## config.mk

```make
export PLATFORM = asap7
export DESIGN_NAME = div32_seq_flat
export DESIGN_NICKNAME = d
export VERILOG_FILES = /design/src/rtl/cpu_defs_pkg.sv /design/src/rtl/div32_seq_if.sv /design/src/rtl/addsub32.sv /design/src/rtl/div32_seq.sv /design/src/flat_wrapper.sv
export SDC_FILE = /design/constraint.sdc
export NUM_CORES = 1
export LEC_CHECK = 0
export CORE_MARGIN = 3
export CORE_UTILIZATION = 69
export CORNER = WC
export DETAILED_ROUTE_END_ITERATION = 12
export DONT_BUFFER_PORTS = 1
export PLACE_DENSITY = 0.95
export SLEW_MARGIN = 20
export SYNTH_ARGS = -nofsm -noshare
export SYNTH_HDL_FRONTEND = slang
export SYNTH_HIERARCHICAL = 1
export SYNTH_MINIMUM_KEEP_SIZE = 0
export SYNTH_SLANG_ARGS = --single-unit
```

## constraint.sdc

```tcl
# times in ps, capacitances in fF
create_clock -name clk -period 3040 [get_ports clk]
set_input_delay 304 -clock clk [delete_from_list [all_inputs] [get_ports clk]]
set_output_delay 304 -clock clk [all_outputs]
set_load 1 [all_outputs]
```

## src/rtl/cpu_defs_pkg.sv

```systemverilog
// Shared execute-stage definitions: divider state encoding, latency and
// divide-by-zero quotient pattern.
package cpu_defs_pkg;
  localparam int WIDTH   = 32;
  localparam int CNT_W   = 5;
  localparam int DIV_LAT = 34;
  localparam logic [WIDTH-1:0] DBZ_Q = 32'hFFFF_FFFF;

  typedef enum logic [1:0] {
    S_IDLE = 2'd0,
    S_RUN  = 2'd1,
    S_FIX  = 2'd2,
    S_DONE = 2'd3
  } state_t;
endpackage

```

## src/rtl/div32_seq_if.sv

```systemverilog
// Divider request/response bundle between execute-stage control and div32_seq.
interface div32_seq_if;
  import cpu_defs_pkg::*;
  logic             start;
  logic             sign;
  logic [WIDTH-1:0] a;
  logic [WIDTH-1:0] b;
  logic [WIDTH-1:0] q;
  logic [WIDTH-1:0] r;
  logic             busy;
  logic             ready;
  logic             dbz;

  modport master (output start, sign, a, b, input q, r, busy, ready, dbz);
  modport slave  (input start, sign, a, b, output q, r, busy, ready, dbz);
endinterface

```

## src/rtl/addsub32.sv

```systemverilog
// 32-bit adder/subtractor: s = a + b (sub=0) or a - b (sub=1), with carry out.
module addsub32 (
  input  logic [31:0] a,
  input  logic [31:0] b,
  input  logic        sub,
  output logic [31:0] s,
  output logic        cout
);
  assign {cout, s} = {1'b0, a} + {1'b0, b ^ {32{sub}}} + {32'd0, sub};
endmodule

```

## src/rtl/div32_seq.sv

```systemverilog
// Non-restoring sequential divider, one quotient bit per cycle, signed or
// unsigned; ready pulses 34 cycles after an accepted start.
module div32_seq
  import cpu_defs_pkg::*;
(
  input  logic        clk,
  input  logic        clrn,
  div32_seq_if.slave  bus
);
  state_t             state, state_nx;
  logic [CNT_W-1:0]   cnt;
  logic [WIDTH:0]     pr;
  logic [WIDTH-1:0]   qr, bb, a_hold;
  logic               neg_q, neg_r, dbz_n;
  logic [WIDTH-1:0]   q_o, r_o;
  logic               dbz_o;

  logic [WIDTH:0]     pr_sh, pr_step;
  logic [WIDTH-1:0]   add_a, sum, r_fix;
  logic               add_sub, cout;

  // PR is 33 bits but the adder is 32; bit 32 is rebuilt from the carry
  // since the zero-extended divisor's top bit is just the sub flag.
  assign pr_sh   = {pr[WIDTH-1:0], qr[WIDTH-1]};
  assign add_a   = (state == S_FIX) ? pr[WIDTH-1:0] : pr_sh[WIDTH-1:0];
  assign add_sub = (state == S_FIX) ? 1'b0 : ~pr[WIDTH];
  assign pr_step = {pr_sh[WIDTH] ^ add_sub ^ cout, sum};
  assign r_fix   = pr[WIDTH] ? sum : pr[WIDTH-1:0];

  addsub32 u_addsub (
    .a    (add_a),
    .b    (bb),
    .sub  (add_sub),
    .s    (sum),
    .cout (cout)
  );

  always_comb begin
    state_nx = state;
    case (state)
      S_IDLE: if (bus.start) state_nx = S_RUN;
      S_RUN:  if (cnt == CNT_W'(WIDTH-1)) state_nx = S_FIX;
      S_FIX:  state_nx = S_DONE;
      S_DONE: state_nx = S_IDLE;
      default: state_nx = S_IDLE;
    endcase
  end

  always_ff @(posedge clk or negedge clrn) begin
    if (!clrn) state <= S_IDLE;
    else       state <= state_nx;
  end

  always_ff @(posedge clk or negedge clrn) begin
    if (!clrn) begin
      cnt    <= '0;
      pr     <= '0;
      qr     <= '0;
      bb     <= '0;
      a_hold <= '0;
      neg_q  <= 1'b0;
      neg_r  <= 1'b0;
      dbz_n  <= 1'b0;
      q_o    <= '0;
      r_o    <= '0;
      dbz_o  <= 1'b0;
    end else begin
      case (state)
        S_IDLE: if (bus.start) begin
          // 0x8000_0000 negates to itself, which is the right unsigned magnitude
          qr     <= (bus.sign & bus.a[WIDTH-1]) ? ~bus.a + 32'd1 : bus.a;
          bb     <= (bus.sign & bus.b[WIDTH-1]) ? ~bus.b + 32'd1 : bus.b;
          neg_q  <= bus.sign & (bus.a[WIDTH-1] ^ bus.b[WIDTH-1]);
          neg_r  <= bus.sign & bus.a[WIDTH-1];
          dbz_n  <= (bus.b == '0);
          a_hold <= bus.a;
          pr     <= '0;
          cnt    <= '0;
        end
        S_RUN: begin
          pr  <= pr_step;
          qr  <= {qr[WIDTH-2:0], ~pr_step[WIDTH]};
          cnt <= cnt + CNT_W'(1);
        end
        S_FIX: begin
          if (dbz_n) begin
            q_o   <= DBZ_Q;
            r_o   <= a_hold;
            dbz_o <= 1'b1;
          end else begin
            q_o   <= neg_q ? ~qr + 32'd1 : qr;
            r_o   <= neg_r ? ~r_fix + 32'd1 : r_fix;
            dbz_o <= 1'b0;
          end
        end
        default: ;
      endcase
    end
  end

  assign bus.q     = q_o;
  assign bus.r     = r_o;
  assign bus.dbz   = dbz_o;
  assign bus.busy  = (state == S_RUN) || (state == S_FIX);
  assign bus.ready = (state == S_DONE);
endmodule

```

## src/flat_wrapper.sv

```systemverilog
// flat-port wrapper written by rule: the top's interface ports become plain ports
module div32_seq_flat import cpu_defs_pkg::*;
  (clk, clrn, bus_start, bus_sign, bus_a, bus_b, bus_q, bus_r, bus_busy, bus_ready, bus_dbz);
  div32_seq_if bus_i ();
  input  logic clk;
  input  logic clrn;
  input wire logic [$bits(bus_i.start)-1:0] bus_start;
  input wire logic [$bits(bus_i.sign)-1:0] bus_sign;
  input wire logic [$bits(bus_i.a)-1:0] bus_a;
  input wire logic [$bits(bus_i.b)-1:0] bus_b;
  output wire logic [$bits(bus_i.q)-1:0] bus_q;
  output wire logic [$bits(bus_i.r)-1:0] bus_r;
  output wire logic [$bits(bus_i.busy)-1:0] bus_busy;
  output wire logic [$bits(bus_i.ready)-1:0] bus_ready;
  output wire logic [$bits(bus_i.dbz)-1:0] bus_dbz;
  assign bus_i.start = bus_start;
  assign bus_i.sign = bus_sign;
  assign bus_i.a = bus_a;
  assign bus_i.b = bus_b;
  assign bus_q = bus_i.q;
  assign bus_r = bus_i.r;
  assign bus_busy = bus_i.busy;
  assign bus_ready = bus_i.ready;
  assign bus_dbz = bus_i.dbz;
  div32_seq u_core (.clk(clk), .clrn(clrn), .bus(bus_i));
endmodule
```

==> results of run 1 <==
==> worst min-delay path by stage <==
stage | end | slack, ps | depth (start not counted)
global route | u_core/bus.q[9]$_DFFE_PN0P_ | 85 | 1
finish | u_core/bus.q[22]$_DFFE_PN0P_ | 83 | 1
global placement | u_core/bus.q[2]$_DFFE_PN0P_ | 83 | 1
floorplan | u_core/bus.q[1]$_DFFE_PN0P_ | 80 | 1
CTS | u_core/bus.q[23]$_DFFE_PN0P_ | 84 | 1
detailed placement | u_core/bus.q[1]$_DFFE_PN0P_ | 83 | 1
==> synthesized netlist by cell type, drive strengths merged (12+ instances only) <==
| master | count | area (sq um) |
|---|---|---|
| AOI21 | 25 | 2.92 |
| XNOR2 | 150 | 24.2 |
| XOR2 | 52 | 8.34 |
| AO221 | 54 | 7.87 |
| OR3 | 92 | 8.05 |
| AND5 | 12 | 1.40 |
| OR2 | 43 | 3.79 |
| AO21 | 244 | 21.3 |
| NOR2 | 75 | 6.56 |
| AND4 | 24 | 2.46 |
| INV | 196 | 8.62 |
| OR4 | 16 | 1.68 |
| OAI21 | 41 | 4.78 |
| NAND2 | 71 | 6.21 |
| AO32 | 59 | 6.88 |
| BUF | 159 | 12.2 |
| AOI22 | 32 | 4.67 |
| OA21 | 146 | 14.9 |
| DFFASRHQN | 204 | 77.3 |
| OA211 | 15 | 1.75 |
| OAI22 | 21 | 3.06 |
| AND2 | 94 | 8.22 |
| AND3 | 85 | 7.44 |
==> area by class of cell <==
| class | count | share of cell area |
|---|---|---|
| clock buffer | 40 | 0.0251 |
| tap | 140 | 0.0154 |
| timing repair buffer | 28 | 0.0143 |
| multi-input combinational | 1407 | 0.588 |
| sequential | 204 | 0.291 |
| inverter | 196 | 0.0325 |
| tie | 204 | 0.0336 |
==> sequential cells by signal, indices dropped and copies added, names as in the netlist <==
name	count
u_core/a_hold	32
u_core/bb	32
u_core/bus.dbz	1
u_core/bus.q	32
u_core/bus.r	32
u_core/cnt	5
u_core/dbz_n	1
u_core/neg_q	1
u_core/neg_r	1
u_core/pr	33
u_core/qr	32
u_core/state	2
==> per-layer routing <==
layer | vias to the layer above | share of wire
M3 | 1930 | 0.49
M7 | - | 0
M4 | 161 | 0.18
M5 | 4 | 0.030
M6 | 0 | 0.00051
M2 | 10500 | 0.30
M1 | 6880 | -
==> stage by stage <==
step | cells | hold WS (ps) | instance area [sq um]
6_report | 2219 | 83.5 | 266
5_1_grt | 2219 | 85.4 | 266
4_1_cts | 2211 | 83.6 | 264
3_5_place_dp | 2171 | 83.4 | 257
3_3_place_gp | 2171 | 82.9 | 257
2_1_floorplan | 2170 | 80.2 | 263
==> cells by family (layout without fill, tap and decap cells) <==
logic type,count (synthesis),in the layout,share of synthesized area
and+or+nand+nor,528,528,0.189
DFF,204,204,0.304
AOI/OAI and AO/OA,673,673,0.295
adders and majority gates,4,4,0.00235
other,1,204,0.000172
buffers and inverters,355,264,0.0818
xor gates and xnor gates,202,202,0.128
==> impl_metrics.env, run 1 <==
export IMPL_status="finished, final reports clean"
export IMPL_r2r_end="u_core/bus.r[31]$_DFFE_PN0P_"
export IMPL_cp_num_cells=19
export IMPL_route_detailed_drc=0
export IMPL_dr_pass1_iters=4
export IMPL_ys_ff_latch=204
export IMPL_grt_max_degree=205
export IMPL_io_buffer_count=0
export IMPL_register_area_sq_um=77.3
export IMPL_cts_sinks=204
export IMPL_ys_seq_area_frac=0.304
export IMPL_setup_slack_ps=1751
export IMPL_via_per_inst=8.77
export IMPL_numCtsBuffers=26
export IMPL_grt_overflow_total=0
export IMPL_wl_per_cell_microns=2.67
export IMPL_multiInputGateArea_sq_um=156
export IMPL_grtUsagem3=0.213
export IMPL_clk_pin_slew_ps=24
export IMPL_clock_path_buffers=3
export IMPL_cts_tree="done"
export IMPL_area_growth_pct=4.44
export IMPL_worst_pin_slew_ps=285
export IMPL_dieArea_sq_um=635
export IMPL_rr_worst_depth=19
export IMPL_ant_nets=0
export IMPL_final_fill_count=1513
export IMPL_grt_pass1_vias=16700
export IMPL_fin_crit_ps=1289
export IMPL_crit_path_start_kind="flip-flop"
export IMPL_synthesis_area_sq_um=254
export IMPL_cp_arrival_ps=1397
export IMPL_crit_buf_inv=3
export IMPL_gp_congestion=0.632
export IMPL_num_rows=70
export IMPL_synthFlopType="DFFASRHQNx1"
export IMPL_startpoint="u_core/state[1]$_DFFE_PN0P_"
export IMPL_dp_slack_ps=1780
export IMPL_fin_util=0.734
export IMPL_hold_class="flip-flop to flip-flop"
export IMPL_busiest_layer="M2"
export IMPL_routedLengthm2_mm=1.76
export IMPL_die_w_microns=25.2
export IMPL_ys_types=48
export IMPL_worst_ep_required_time_ps=3147
export IMPL_wl_m3_mm=2.90
export IMPL_max_stage_delay_ps=148
export IMPL_fmax_ghz=0.776
export IMPL_use_m4=0.0454
export IMPL_n_antenna_cell=0
export IMPL_hpwl_mm=4.46
export IMPL_start_util=0.702
export IMPL_wl_m4_mm=1.08
export IMPL_path_class="flip-flop to flip-flop"
export IMPL_drt_iter0_drc=780
export IMPL_fin_crit_sh=0.424
export IMPL_most_common_layout_cells="AO21x1 (243), DFFASRHQNx1 (204), TIEHIx1 (204)"
export IMPL_drive_above_1_share=0.282
export IMPL_reg2reg_from="u_core/state[1]$_DFFE_PN0P_"
export IMPL_cpLargestDelayFamily="simple AND/OR/NAND/NOR gates"
export IMPL_worstHoldStart="u_core/bus.q[22]$_DFFE_PN0P_"
export IMPL_cp_slowest_cell="DFFASRHQNx1"
export IMPL_h_tree_depth=1
export IMPL_clockRootBuffer="BUFx4"
export IMPL_clock_latency_ps=150
export IMPL_use_m2=0.232
export IMPL_async_reset_ff_frac=1.00
export IMPL_hold_viol=0
export IMPL_slew_headroom=0.111
export IMPL_fin_worst_skew_ps=13.0
export IMPL_synth_avg_cell_area_sq_um=0.129
export IMPL_num_vias=19500
export IMPL_track_usage=0.105
export IMPL_worstPathMaxFanout=44
export IMPL_yosys_warnings=34
export IMPL_finalSetupTns_ps=0
export IMPL_finalSetupViolCount=0
export IMPL_endpoint_kind="flip-flop"
export IMPL_grt_pass1_wl_mm=8.98
export IMPL_ios=135
export IMPL_layout_commonest_cell="AO21x1"
export IMPL_reg2reg_setup_slack_ps=1751
export IMPL_rsz0062_at_grt="no"
export IMPL_syn_inst=1967
export IMPL_fp_dieH_microns=25.2
export IMPL_fp_coreArea_sq_um=362
export IMPL_wirelength_mm=5.92
export IMPL_crit_end="u_core/bus.r[31]$_DFFE_PN0P_"
export IMPL_nets=2136
export IMPL_slew_violations=0
export IMPL_ctsResizeCount=0
export IMPL_maxCapViolations=0
export IMPL_cp_cell_sequence="INVx1 > NAND2x1 > AND2x2 > BUFx2 > BUFx3 > AND3x1 > AO21x1 > AO32x1 > AO211x2 > AOI21x1 > OR3x1 > XNOR2x2 > NOR2x1 > AO32x1 > OA211x2 > AND5x1 > AO31x2 > XNOR2x2 > AOI221x1"
export IMPL_cts_setup_buffers=0
export IMPL_hold_buffers=0
Power of run 1 is left out: the tool's default activity adds up to more than one toggle a clock period on the data nets, which glitch-free logic cannot reach.
==> run 2, diff against run 1 <==
ABC_AREA = 1   (was not set)
CORE_UTILIZATION = 59   (was 69)
PLACE_DENSITY = 0.88   (was 0.95)
clock period = 1140 ps   (was 3040 ps; I/O delays follow)
==> impl_metrics.env, run 2 <==
export IMPL_numCtsBuffers=14
export IMPL_drt_iter0_drc=448
export IMPL_clock_path_buffers=3
export IMPL_wl_m3_mm=3.01
export IMPL_syn_inst=2228
export IMPL_min_to="u_core/qr[31]$_DFFE_PN0P_"
export IMPL_synthTopCellsByCount="INVx1 (342), NOR2x1 (313), NAND2x1 (210)"
export IMPL_fin_worst_skew_ps=14.0
export IMPL_synth_avg_cell_area_sq_um=0.122
export IMPL_endpoint_kind="flip-flop"
export IMPL_wl_per_cell_microns=2.49
export IMPL_largest_reg_flops=33
export IMPL_yosysMostFrequentCell="INVx1"
export IMPL_track_usage=0.0979
export IMPL_reg2reg_from="u_core/state[0]$_DFFE_PN0P_"
export IMPL_top_register="u_core/pr"
export IMPL_ys_types=39
export IMPL_synth_top_area_share=0.285
export IMPL_slew_violations=0
export IMPL_cts_tree="done"
export IMPL_ys_seq_area_frac=0.285
export IMPL_hold_buffers=37
export IMPL_gp_congestion=0.627
export IMPL_most_common_layout_cells="INVx1 (339), NOR2x1 (313), NAND2x1 (210)"
export IMPL_clk_pin_slew_ps=23
export IMPL_slew_headroom=0.234
export IMPL_die_w_microns=27.4
export IMPL_h_tree_depth=1
export IMPL_worst_ep_required_time_ps=1221
export IMPL_synthFlopType="DFFASRHQNx1"
export IMPL_wl_m4_mm=1.06
export IMPL_num_rows=78
export IMPL_path_class="flip-flop to flip-flop"
export IMPL_hold_viol=0
export IMPL_r2r_end="u_core/bus.r[26]$_DFFE_PN0P_"
export IMPL_worst_pin_slew_ps=245
export IMPL_grt_max_degree=159
export IMPL_fp_dieH_microns=27.4
export IMPL_synthesis_area_sq_um=271
export IMPL_nets=2461
export IMPL_dieArea_sq_um=753
export IMPL_ant_nets=0
export IMPL_route_detailed_drc=0
export IMPL_yosys_warnings=34
export IMPL_status="finished, final reports clean"
export IMPL_reg2reg_setup_slack_ps=74
export IMPL_rr_worst_depth=24
export IMPL_dp_cells=2492
export IMPL_finalSetupViolCount=0
export IMPL_hold_depth=3
export IMPL_cts_setup_buffers=0
export IMPL_worstHoldStart="bus_sign"
export IMPL_fp_coreArea_sq_um=450
export IMPL_final_fill_count=2123
export IMPL_via_per_inst=7.74
export IMPL_routedLengthm2_mm=2.07
export IMPL_synth_largest_area_cell="DFFASRHQNx1"
export IMPL_fmax_ghz=0.938
export IMPL_io_buffer_count=0
export IMPL_cp_arrival_ps=1148
export IMPL_timing_hold_ws_ps=7.12
export IMPL_rsz0062_at_grt="no"
export IMPL_fin_util=0.636
export IMPL_dr_pass1_iters=5
export IMPL_ios=135
export IMPL_ys_ff_latch=204
export IMPL_hpwl_mm=5.04
export IMPL_drive_above_1_share=0.183
export IMPL_cts_sinks=204
export IMPL_fin_cells=2556
export IMPL_worstPathMaxFanout=20
export IMPL_area_growth_pct=5.58
export IMPL_grt_overflow_total=0
export IMPL_fin_crit_ps=1066
export IMPL_maxCapViolations=0
export IMPL_grt_pass1_vias=17400
export IMPL_n_antenna_cell=0
export IMPL_finalSetupTns_ps=0
export IMPL_wirelength_mm=6.38
export IMPL_clock_latency_ps=123
export IMPL_hold_class="primary input to flip-flop"
export IMPL_yosys_top_cells_area="DFFASRHQNx1 (29%), NOR2x1 (10%), OAI21x1 (8.0%)"
export IMPL_fin_crit_sh=0.935
export IMPL_start_util=0.602
export IMPL_grt_pass1_wl_mm=9.67
export IMPL_crit_path_start_kind="flip-flop"
export IMPL_num_vias=19800
export IMPL_layout_commonest_cell="INVx1"
export IMPL_async_reset_ff_frac=1.00
export IMPL_clockRootBuffer="BUFx8"
run 2: cell families after synthesis:
family                   Yosys count  synth area share
adder cells (fa/ha/maj)            2           0.00124
AND/OR/NAND/NOR                  744             0.259
XOR/XNOR                         164            0.0975
AO/OA/AOI/OAI                    635             0.259
flip-flops                       204             0.285
buffers and inverters            478            0.0978
other                              1          0.000161
run 2: metrics by stage:
stage                     area [sq um]  setup WS [ps]
final                              286           73.7
after CTS                          285           86.6
after global placement             276            117
after floorplan                    280           74.2
after global routing               286           46.2
after detailed placement           276           92.2
run 2: area by class of cell:
| cell class | instances | area [sq um] | share of cell area |
|---|---|---|---|
| well taps | 156 | 4.55 | 0.0159 |
| tie cells | 204 | 8.92 | 0.0312 |
| repair buffers | 67 | 6.81 | 0.0238 |
| inverters | 356 | 15.9 | 0.0554 |
| clock inverters | 3 | 0.554 | 0.00194 |
| multi-input cells | 1545 | 167 | 0.584 |
| clock buffers | 21 | 5.00 | 0.0175 |
| flip-flops and latches | 204 | 77.3 | 0.270 |
run 2: worst max path at each step:
stage | from | to | cells past startpoint
2_1_floorplan | u_core/state[0]$_DFFE_PN0P_ | u_core/bus.r[17]$_DFFE_PN0P_ | 27
3_3_place_gp | u_core/state[0]$_DFFE_PN0P_ | u_core/bus.r[18]$_DFFE_PN0P_ | 23
3_5_place_dp | u_core/state[0]$_DFFE_PN0P_ | u_core/bus.r[27]$_DFFE_PN0P_ | 25
4_1_cts | u_core/state[0]$_DFFE_PN0P_ | u_core/bus.r[26]$_DFFE_PN0P_ | 24
5_1_grt | u_core/state[0]$_DFFE_PN0P_ | u_core/bus.r[27]$_DFFE_PN0P_ | 25
6_report | u_core/state[0]$_DFFE_PN0P_ | u_core/bus.r[26]$_DFFE_PN0P_ | 24
run 2: critical path, cell delays in order (launching register included):
cell and delay [ps]:
DFFASRHQNx1 102, INVx2 23, NOR2x1 39, BUFx2 92, AO21x1 55, AND2x2 35, NOR2x1 25, INVx1 24
FAx1 62, INVx1 45, NAND3x1 38, OAI21x1 36, INVx1 25, OAI21x1 27, AO21x1 42, XOR2x2 54
NOR2x1 20, AOI21x1 49, NOR2x1 41, NAND2x1 40, NOR2x1 37, NAND2x1 26, OAI21x1 20, AND2x2 43
OAI21x1 18
run 2: routing by layer:
| metal | vias to the layer above | track usage | share of wire |
|---|---|---|---|
| M6 | 0 | 0 | 0 |
| M1 | 7213 | - | - |
| M5 | 0 | 0.0243 | 0.037 |
| M7 | - | 0 | 0 |
| M3 | 1685 | 0.189 | 0.47 |
| M2 | 10700 | 0.225 | 0.32 |
| M4 | 153 | 0.0399 | 0.17 |
Power of run 2 is left out for the same reason.
==> run 3, diff against run 2 <==
PLACE_DENSITY = 0.82   (was 0.88)
==> impl_metrics.env, run 3 (synthesis results as in run 2) <==
export IMPL_fin_crit_ps=1090
export IMPL_clock_path_buffers=3
export IMPL_max_stage_delay_ps=95
export IMPL_drt_iter0_drc=453
export IMPL_gp_congestion=0.609
export IMPL_via_per_inst=7.64
export IMPL_hold_viol=0
export IMPL_h_tree_depth=1
export IMPL_timing_hold_ws_ps=8.79
export IMPL_area_growth_pct=5.76
export IMPL_clk_pin_slew_ps=22
export IMPL_crit_buf_inv=5
export IMPL_nets=2467
export IMPL_clockRootBuffer="BUFx8"
export IMPL_track_usage=0.0973
export IMPL_most_common_layout_cells="INVx1 (339), NOR2x1 (313), NAND2x1 (210)"
export IMPL_numCtsBuffers=14
export IMPL_fin_worst_skew_ps=12.9
export IMPL_worstHoldStart="bus_sign"
export IMPL_hpwl_mm=5.03
export IMPL_maxCapViolations=0
export IMPL_cts_setup_buffers=0
export IMPL_layout_commonest_cell="INVx1"
export IMPL_drive_above_1_share=0.185
export IMPL_slew_violations=0
export IMPL_hold_depth=2
export IMPL_finalSetupViolCount=0
export IMPL_grt_overflow_total=0
export IMPL_fin_crit_sh=0.956
export IMPL_reg2reg_from="u_core/state[0]$_DFFE_PN0P_"
export IMPL_ios=135
export IMPL_cts_tree="done"
export IMPL_grt_pass1_vias=17200
export IMPL_route_detailed_drc=0
export IMPL_ant_nets=0
export IMPL_path_common_cell="NOR2x1"
export IMPL_worst_ep_required_time_ps=1223
export IMPL_rsz0062_at_grt="no"
export IMPL_num_rows=78
export IMPL_wl_per_cell_microns=2.48
export IMPL_fp_coreArea_sq_um=450
export IMPL_grt_max_degree=171
export IMPL_worst_pin_slew_ps=270
export IMPL_wirelength_mm=6.35
export IMPL_clock_latency_ps=123
export IMPL_cp_slowest_cell="DFFASRHQNx1"
export IMPL_dr_pass1_iters=4
export IMPL_r2r_end="u_core/bus.r[26]$_DFFE_PN0P_"
export IMPL_fmax_ghz=0.918
export IMPL_path_class="flip-flop to flip-flop"
export IMPL_cts_sinks=204
export IMPL_slew_headroom=0.156
export IMPL_rr_worst_depth=25
export IMPL_num_vias=19600
export IMPL_io_buffer_count=0
export IMPL_top_register="u_core/pr"
export IMPL_crit_path_start_kind="flip-flop"
export IMPL_hold_class="primary input to flip-flop"
export IMPL_start_util=0.602
export IMPL_reg2reg_setup_slack_ps=50
export IMPL_grt_pass1_wl_mm=9.58
export IMPL_endpoint_kind="flip-flop"
export IMPL_min_to="u_core/bb[31]$_DFFE_PN0P_"
export IMPL_cp_arrival_ps=1172
export IMPL_largest_reg_flops=33
export IMPL_worstPathMaxFanout=62
export IMPL_cpLargestDelayFamily="simple AND/OR/NAND/NOR gates"
export IMPL_n_antenna_cell=0
export IMPL_finalSetupTns_ps=0
export IMPL_fp_dieH_microns=27.4
export IMPL_status="finished, final reports clean"
export IMPL_die_w_microns=27.4
export IMPL_dieArea_sq_um=753
-- run 3: area by class of cell --
| cell class | count | area, sq um |
|---|---|---|
| fillers | 2279 | 164 |
| clock buffers | 19 | 4.65 |
| multi-input cells | 1545 | 167 |
| tie cells | 204 | 8.92 |
| flip-flops and latches | 204 | 77.3 |
| inverters | 356 | 15.9 |
| clock inverters | 4 | 0.642 |
| repair buffers | 73 | 7.54 |
| well taps | 156 | 4.55 |
-- run 3: what timing repair did --
action | CTS | global route
resized for setup | 0 | 0
hold buffers | 34 | 3
endpoints found under the hold margin | 68 | 6
-- run 3: through the flow --
stage / area, sq um / std cells / worst slack, ps / util
CTS: 285 / 2550 / 72.5 / 0.632
global placement: 276 / 2489 / 108 / 0.614
floorplan: 280 / 2431 / 74.2 / -
finish: 287 / 2561 / 50.2 / 0.637
detailed placement: 277 / 2493 / 83.7 / 0.615
global route: 287 / 2561 / 20.7 / 0.637
-- run 3: worst max path at each step --
| stage | from | to | slack [ps] | cells after the start |
|---|---|---|---|---|
| after global routing | u_core/state[0]$_DFFE_PN0P_ | u_core/bus.r[26]$_DFFE_PN0P_ | 21 | 25 |
| after floorplan | u_core/state[0]$_DFFE_PN0P_ | u_core/bus.r[17]$_DFFE_PN0P_ | 74 | 27 |
| final | u_core/state[0]$_DFFE_PN0P_ | u_core/bus.r[26]$_DFFE_PN0P_ | 50 | 25 |
| after global placement | u_core/state[0]$_DFFE_PN0P_ | u_core/bus.r[18]$_DFFE_PN0P_ | 108 | 24 |
| after CTS | u_core/state[0]$_DFFE_PN0P_ | u_core/bus.r[26]$_DFFE_PN0P_ | 73 | 25 |
| after detailed placement | u_core/state[0]$_DFFE_PN0P_ | u_core/bus.r[27]$_DFFE_PN0P_ | 84 | 26 |
-- run 3: worst reg2reg max path, stage by stage, from the launching register on --
cell         delay (ps)
DFFASRHQNx1          95
INVx2                20
NOR2x1               27
BUFx6f               79
NOR2x1               76
AO21x1               44
AND2x2               35
NOR2x1               25
INVx1                24
FAx1                 62
INVx1                50
NAND3x1              39
OAI21x1              37
INVx1                26
OAI21x1              28
AO21x1               42
XOR2x2               54
NOR2x1               19
AOI21x1              48
NOR2x1               40
NAND2x1              38
NOR2x1               38
NAND2x1              27
OAI21x1              20
AND2x2               43
OAI21x1              18
-- run 3: layer usage --
layer,track usage,routed length (microns)
M5,0.0243,253
M6,0,4
M3,0.191,3000
M7,0,0
M4,0.0354,957
M2,0.223,2140
Power of run 3 is left out for the same reason.
